--- src/rtl/m6502_bus_pkg.sv ---
// Shared types and default memory map for the m6502 bus controller.
// Region/state encodings plus the open-bus value returned for unmapped reads.
package m6502_bus_pkg;

    typedef enum logic [1:0] {
        REG_RAM,
        REG_ROM,
        REG_IO,
        REG_UNMAPPED
    } region_e;

    typedef enum logic [1:0] {
        IDLE,
        MEM_WAIT,
        IO_WAIT,
        DONE
    } state_e;

    localparam logic [7:0]  OPEN_BUS         = 8'hFF;
    localparam int          DEF_RAM_AW       = 15;
    localparam int          DEF_ROM_AW       = 13;
    localparam logic [15:0] DEF_ROM_BASE     = 16'hE000;
    localparam logic [7:0]  DEF_IO_PAGE      = 8'hD0;

endpackage

--- src/rtl/m6502_bus_decode.sv ---
// Combinational address decode: cpu address -> target region.
// Priority ROM > I/O page > RAM > unmapped.
module m6502_bus_decode
    import m6502_bus_pkg::*;
#(
    parameter int          RAM_AW   = DEF_RAM_AW,
    parameter logic [15:0] ROM_BASE = DEF_ROM_BASE,
    parameter logic [7:0]  IO_PAGE  = DEF_IO_PAGE
) (
    input  logic [15:0] addr,
    output region_e     region
);

    localparam logic [16:0] RAM_TOP = 17'(1) << RAM_AW;

    always_comb begin
        region = REG_UNMAPPED;
        if (addr >= ROM_BASE)
            region = REG_ROM;
        else if (addr[15:8] == IO_PAGE)
            region = REG_IO;
        else if ({1'b0, addr} < RAM_TOP)
            region = REG_RAM;
    end

endmodule

--- src/rtl/m6502_bus_ctrl.sv ---
// m6502 CPU bus controller: decodes accesses, issues one-cycle target strobes,
// sequences read latency / wait states and returns data with cpu_ready.
// Optional macro BUS_TIMEOUT_EN bounds the wait for io_ack.
module m6502_bus_ctrl
    import m6502_bus_pkg::*;
#(
    parameter int          RAM_AW         = DEF_RAM_AW,
    parameter int          ROM_AW         = DEF_ROM_AW,
    parameter logic [15:0] ROM_BASE       = DEF_ROM_BASE,
    parameter logic [7:0]  IO_PAGE        = DEF_IO_PAGE,
    parameter int          MEM_LATENCY    = 1,
    parameter int          WAIT_STATES    = 0,
    parameter int          TIMEOUT_CYCLES = 255
) (
    input  logic              clk,
    input  logic              reset_n,
    input  logic [15:0]       cpu_addr,
    input  logic              cpu_rd_req,
    input  logic              cpu_wr_en,
    input  logic [7:0]        cpu_wr_data,
    output logic [7:0]        cpu_rd_data,
    output logic              cpu_ready,
    output logic [RAM_AW-1:0] ram_addr,
    output logic              ram_rd_en,
    output logic              ram_wr_en,
    output logic [7:0]        ram_wr_data,
    input  logic [7:0]        ram_rd_data,
    output logic [ROM_AW-1:0] rom_addr,
    output logic              rom_rd_en,
    input  logic [7:0]        rom_rd_data,
    output logic [7:0]        io_addr,
    output logic              io_rd_req,
    output logic              io_wr_en,
    output logic [7:0]        io_wr_data,
    input  logic [7:0]        io_rd_data,
    input  logic              io_ack,
    output logic              bus_timeout
);

    localparam logic [3:0] MEM_CYCLES = 4'(MEM_LATENCY + WAIT_STATES);

    state_e     state;
    region_e    region;
    logic       rd_from_rom;
    logic [3:0] mem_cnt;

`ifdef BUS_TIMEOUT_EN
    logic [7:0] io_cnt;
`else
    logic [7:0] unused_timeout_cfg;
    assign unused_timeout_cfg = 8'(TIMEOUT_CYCLES);
`endif

    m6502_bus_decode #(
        .RAM_AW   (RAM_AW),
        .ROM_BASE (ROM_BASE),
        .IO_PAGE  (IO_PAGE)
    ) u_decode (
        .addr   (cpu_addr),
        .region (region)
    );

    always_ff @(posedge clk) begin
        if (!reset_n) begin
            state       <= IDLE;
            cpu_ready   <= 1'b1;
            cpu_rd_data <= 8'h00;
            ram_addr    <= '0;
            ram_rd_en   <= 1'b0;
            ram_wr_en   <= 1'b0;
            ram_wr_data <= 8'h00;
            rom_addr    <= '0;
            rom_rd_en   <= 1'b0;
            io_addr     <= 8'h00;
            io_rd_req   <= 1'b0;
            io_wr_en    <= 1'b0;
            io_wr_data  <= 8'h00;
            bus_timeout <= 1'b0;
            rd_from_rom <= 1'b0;
            mem_cnt     <= 4'd0;
`ifdef BUS_TIMEOUT_EN
            io_cnt      <= 8'd0;
`endif
        end else begin
            // Strobes are single-cycle by construction: cleared every edge unless re-armed.
            ram_rd_en   <= 1'b0;
            ram_wr_en   <= 1'b0;
            rom_rd_en   <= 1'b0;
            io_rd_req   <= 1'b0;
            io_wr_en    <= 1'b0;
            bus_timeout <= 1'b0;
            case (state)
                IDLE: begin
                    if (cpu_wr_en || cpu_rd_req) begin
                        cpu_ready   <= 1'b0;
                        state       <= DONE;
                        rd_from_rom <= (region == REG_ROM);
                        mem_cnt     <= MEM_CYCLES;
                        case (region)
                            REG_RAM: begin
                                ram_addr <= cpu_addr[RAM_AW-1:0];
                                if (cpu_wr_en) begin
                                    ram_wr_en   <= 1'b1;
                                    ram_wr_data <= cpu_wr_data;
                                end else begin
                                    ram_rd_en <= 1'b1;
                                    state     <= MEM_WAIT;
                                end
                            end
                            REG_ROM: begin
                                rom_addr <= cpu_addr[ROM_AW-1:0];
                                if (!cpu_wr_en) begin
                                    rom_rd_en <= 1'b1;
                                    state     <= MEM_WAIT;
                                end
                            end
                            REG_IO: begin
                                io_addr <= cpu_addr[7:0];
                                if (cpu_wr_en) begin
                                    io_wr_en   <= 1'b1;
                                    io_wr_data <= cpu_wr_data;
                                end else begin
                                    io_rd_req <= 1'b1;
                                    state     <= IO_WAIT;
`ifdef BUS_TIMEOUT_EN
                                    io_cnt    <= 8'd0;
`endif
                                end
                            end
                            default: begin
                                if (!cpu_wr_en)
                                    cpu_rd_data <= OPEN_BUS;
                            end
                        endcase
                    end
                end
                MEM_WAIT: begin
                    if (mem_cnt == 4'd0) begin
                        cpu_rd_data <= rd_from_rom ? rom_rd_data : ram_rd_data;
                        cpu_ready   <= 1'b1;
                        state       <= IDLE;
                    end else begin
                        mem_cnt <= mem_cnt - 4'd1;
                    end
                end
                IO_WAIT: begin
                    if (io_ack) begin
                        cpu_rd_data <= io_rd_data;
                        cpu_ready   <= 1'b1;
                        state       <= IDLE;
                    end
`ifdef BUS_TIMEOUT_EN
                    else if (io_cnt == 8'(TIMEOUT_CYCLES - 1)) begin
                        cpu_rd_data <= OPEN_BUS;
                        bus_timeout <= 1'b1;
                        cpu_ready   <= 1'b1;
                        state       <= IDLE;
                    end else begin
                        io_cnt <= io_cnt + 8'd1;
                    end
`endif
                end
                default: begin
                    cpu_ready <= 1'b1;
                    state     <= IDLE;
                end
            endcase
        end
    end

endmodule

--- config.mk ---
export PLATFORM = asap7
export DESIGN_NAME = m6502_bus_ctrl
export DESIGN_NICKNAME = d
export VERILOG_FILES = /design/src/rtl/m6502_bus_pkg.sv /design/src/rtl/m6502_bus_decode.sv /design/src/rtl/m6502_bus_ctrl.sv
export SDC_FILE = /design/constraint.sdc
export NUM_CORES = 1
export LEC_CHECK = 0
export BUFFER_PORTS_ARGS = -buffer_cell BUFx2_ASAP7_75t_R
export CAP_MARGIN = 40
export CORE_ASPECT_RATIO = 2
export CORE_MARGIN = 0.5
export CORE_UTILIZATION = 52
export CORNER = BC
export CTS_CLUSTER_SIZE = 16
export DETAILED_ROUTE_END_ITERATION = 6
export PLACE_DENSITY = 0.81
export SYNTH_ARGS = -nofsm -noshare
export SYNTH_HDL_FRONTEND = slang
export SYNTH_HIERARCHICAL = 1
export SYNTH_MINIMUM_KEEP_SIZE = 0
export SYNTH_SLANG_ARGS = --single-unit
--- constraint.sdc ---
# times in ps, capacitances in fF
create_clock -name clk -period 220 [get_ports clk]
set_clock_uncertainty 10 [all_clocks]
set_input_delay 33 -clock clk [delete_from_list [all_inputs] [get_ports clk]]
set_output_delay 33 -clock clk [all_outputs]
set_load 1 [all_outputs]
==> run metrics <==
status completed; clock tree from TritonCTS done; Slowest Stage Delay on Critical Path 55 ps; clock share of power 25.4%; M4 routed wirelength 80 um; clock latency on the worst-skew pair 46 ps; cell area after layout 61.7 um2; DP Wirelength 695 um; top library cells by usage in the layout, fill and taps aside BUFx2_ASAP7_75t_R (142), INVx1_ASAP7_75t_R (77), DFFHQNx1_ASAP7_75t_R (73); worst-margin pin slew 59.4 ps; number of placed I/O pins 120; #FFs+latches synth 73; required time of the critical path 248 ps; CP startpoint kind flip-flop; maxcap violations 0; M3 routed WL 459 um; proportion of power drawn by flip-flops and latches 49.0%; TNS Setup 0 ps; initial standard-cell utilization of the core 53.0%; fillers 535; deepest level of the CTS H-tree 3; Mapped Avg Cell Area 0.124 um2; overall global routing resource usage 10.6%; Worst path slowest cell DFFHQNx1_ASAP7_75t_R; Worst Path Max Fanout 9; fraction of final layout cells sized beyond drive strength 1 51.5%; number of rows created at floorplan 50; post-synthesis compound-gate area fraction 20.6%; sort of element at the end of the critical path flip-flop; number of antenna-violating nets in the routed design 0; diodes inserted 0; worst-path cell chain INVx1 > OR3x1 > NAND3x1 > AO21x1; width of the die 7.79 um; total power per unit cell area 19800 nW/um2; routed length on M2 327 um; Crit path max-delay family simple AND/OR/NAND/NOR gates; first-pass GRT wire length 1510 um; net switching power 0.000341 W; number of detailed-routing iterations run before antenna repair 4; RSZ-0062 raised after global routing false; worst-case clock buffer depth 2; register area share after synthesis 44.4%; combinational family with the most area after synthesis simple AND/OR/NAND/NOR gates; commonest non-fill, non-tap cell in the layout BUFx2_ASAP7_75t_R; area inside the core boundary 90.4 um2; y dimension of the die 14.6 um; adder-cell share of the synthesized area 0%; area after detailed placement 58.7 um2; final hold slack 4.32 ps; synthesis warning total 33; final routed wirelength across all metal layers 934 um; CTS Root Cell BUFx4_ASAP7_75t_R; nets in the synthesized netlist 438; internal power component 0.000882 W; maximum clock rate 4.87 GHz; total number of nets in the final design 574; Max Transition Viols Final 0; Worst-path clk slew 17 ps; buffer and inverter count on the worst path 1; total clock buffers created by CTS 9; switching share of power 27.9%; vias after detailed routing 3760; dpl ws -5.76 ps; Final Hold Vio Count 0; Mapped Cells 385; via count of the first global-routing pass 3519; total number of clock tree sinks 73; Critical Setup Path Class reg -> reg; global-route congestion overflow total 0; Layout Area Growth over Synthesis 28.8%; Setup violations, final 0; average detailed-routed wire length per instance 1.49 um; Post-Synthesis Cell Area 47.9 um2; maximum number of pins on one net before global-route repair 32; count of buffers from port buffering 118; average via count per standard cell 6.01; Comb power frac 25.6%; Peak VDD IR 3.78 mV; Hold Path Class in -> reg; buffers inserted during post-CTS setup optimization 0; area fraction in and, or, nand and nor cells after synthesis 23.1%; Cell variety after synth 28; final routed DRC violation total 0; xor and xnor area share after synthesis 0%; Tcrit/Tclk final 93.3%; Placer Congestion 0.549; die area 114 um2; relative max-transition margin 81.4%; Final Critical Period 205 ps; Arrival @ worst endpoint 233 ps; worst path setup slack after routing 14.7 ps; initial DRC count 45; P_leak 39.1 nW
## worst paths after layout
path                                  endpoint  slack [ps]  startpoint  cells past startpoint
worst max-delay path            cpu_rd_data[7]          15    state[0]                      4
worst min register to register      mem_cnt[3]          39  mem_cnt[3]                      2
worst min-delay path                  state[1]           4      io_ack                      3
worst max register to register  cpu_rd_data[7]          15    state[0]                      4
## worst register-to-register path: stages, from the launching register on
cell and delay, ps:
DFFHQNx1_ASAP7_75t_R 55, INVx1_ASAP7_75t_R 33, OR3x1_ASAP7_75t_R 44, NAND3x1_ASAP7_75t_R 37, AO21x1_ASAP7_75t_R 18
## sequential cells by signal, summed over array words and instances (netlist names), 2 cells and up
register,cells
ram_addr,15
ram_wr_data,8
rom_addr,13
mem_cnt,4
cpu_rd_data,8
io_wr_data,8
io_addr,8
state,2
## power by group through the flow
stage / Sequential, W / Clock [W] / Combinational, W
final: 0.000599 / 0.000311 / 0.000313
after global routing: 0.000601 / 0.000328 / 0.000329
after CTS: 0.000599 / 0.000315 / 0.000314
after detailed placement: 0.000616 / 0 / 0.000305
after global placement: 0.000616 / 0 / 0.000303
after floorplan: 0.000612 / 0 / 0.000220
## metal layers
layer / up-vias / global-route usage [%] / share of wire, %
M4: 79 / 3.93 / 8.6
M6: 0 / 0 / 0
M3: 249 / 20.4 / 49
M2: 1878 / 22.3 / 35
M5: 0 / 5.61 / 7.1
M1: 1554 / - / -
M7: - / 0 / 0
## per-stage QoR
| stage | instances | power, W | util [%] |
|---|---|---|---|
| floorplan | 385 | 0.000832 | - |
| detailed placement | 589 | 0.000921 | 64.9 |
| CTS | 626 | 0.00123 | 68.3 |
| finish | 626 | 0.00122 | 68.3 |
| global placement | 589 | 0.000919 | 64.9 |
| global route | 626 | 0.00126 | 68.3 |
## logic make-up (layout without fill, tap and decap cells)
family,after synthesis,after routing
AO/OA/AOI/OAI,89,89
other,1,1
flip-flops,73,73
AND/OR/NAND/NOR,117,117
buffers and inverters,105,246
## cell usage after synthesis, drive strengths merged
library cell	number	area [um2]
OR2	24	2.10
TIELO	1	0.0437
OR3	16	1.40
OA211	61	7.12
INV	79	3.48
BUF	26	2.17
OA21	4	0.408
NAND2	33	2.95
OR4	8	0.831
OR5	1	0.117
AO21	19	1.66
AND2	9	0.787
AOI21	3	0.350
AND4	4	0.408
NAND3	3	0.481
DFFHQN	73	21.3
AND3	7	0.612
AND5	9	1.05
NOR2	3	0.321
AO31	1	0.233
OAI21	1	0.117
## layout make-up
type                       instances  area [um2]  share of cell area (%)
inverter                          79        3.48                    5.65
tap                              100        2.92                    4.72
tie                                1      0.0437                  0.0709
multi-input combinational        206        20.9                    33.9
timing repair buffer             151        11.5                    18.7
clock buffer                      14        1.37                    2.22
sequential                        73        21.3                    34.5
clock inverter                     2       0.146                   0.236
## timing repair
| action | in CTS | in global routing |
|---|---|---|
| endpoints found under the hold margin | 29 | 0 |
| resized for setup | 0 | 0 |
| hold buffers | 21 | 0 |
| setup endpoints to repair | 0 | 0 |
Power figures use the tool's default switching activity.
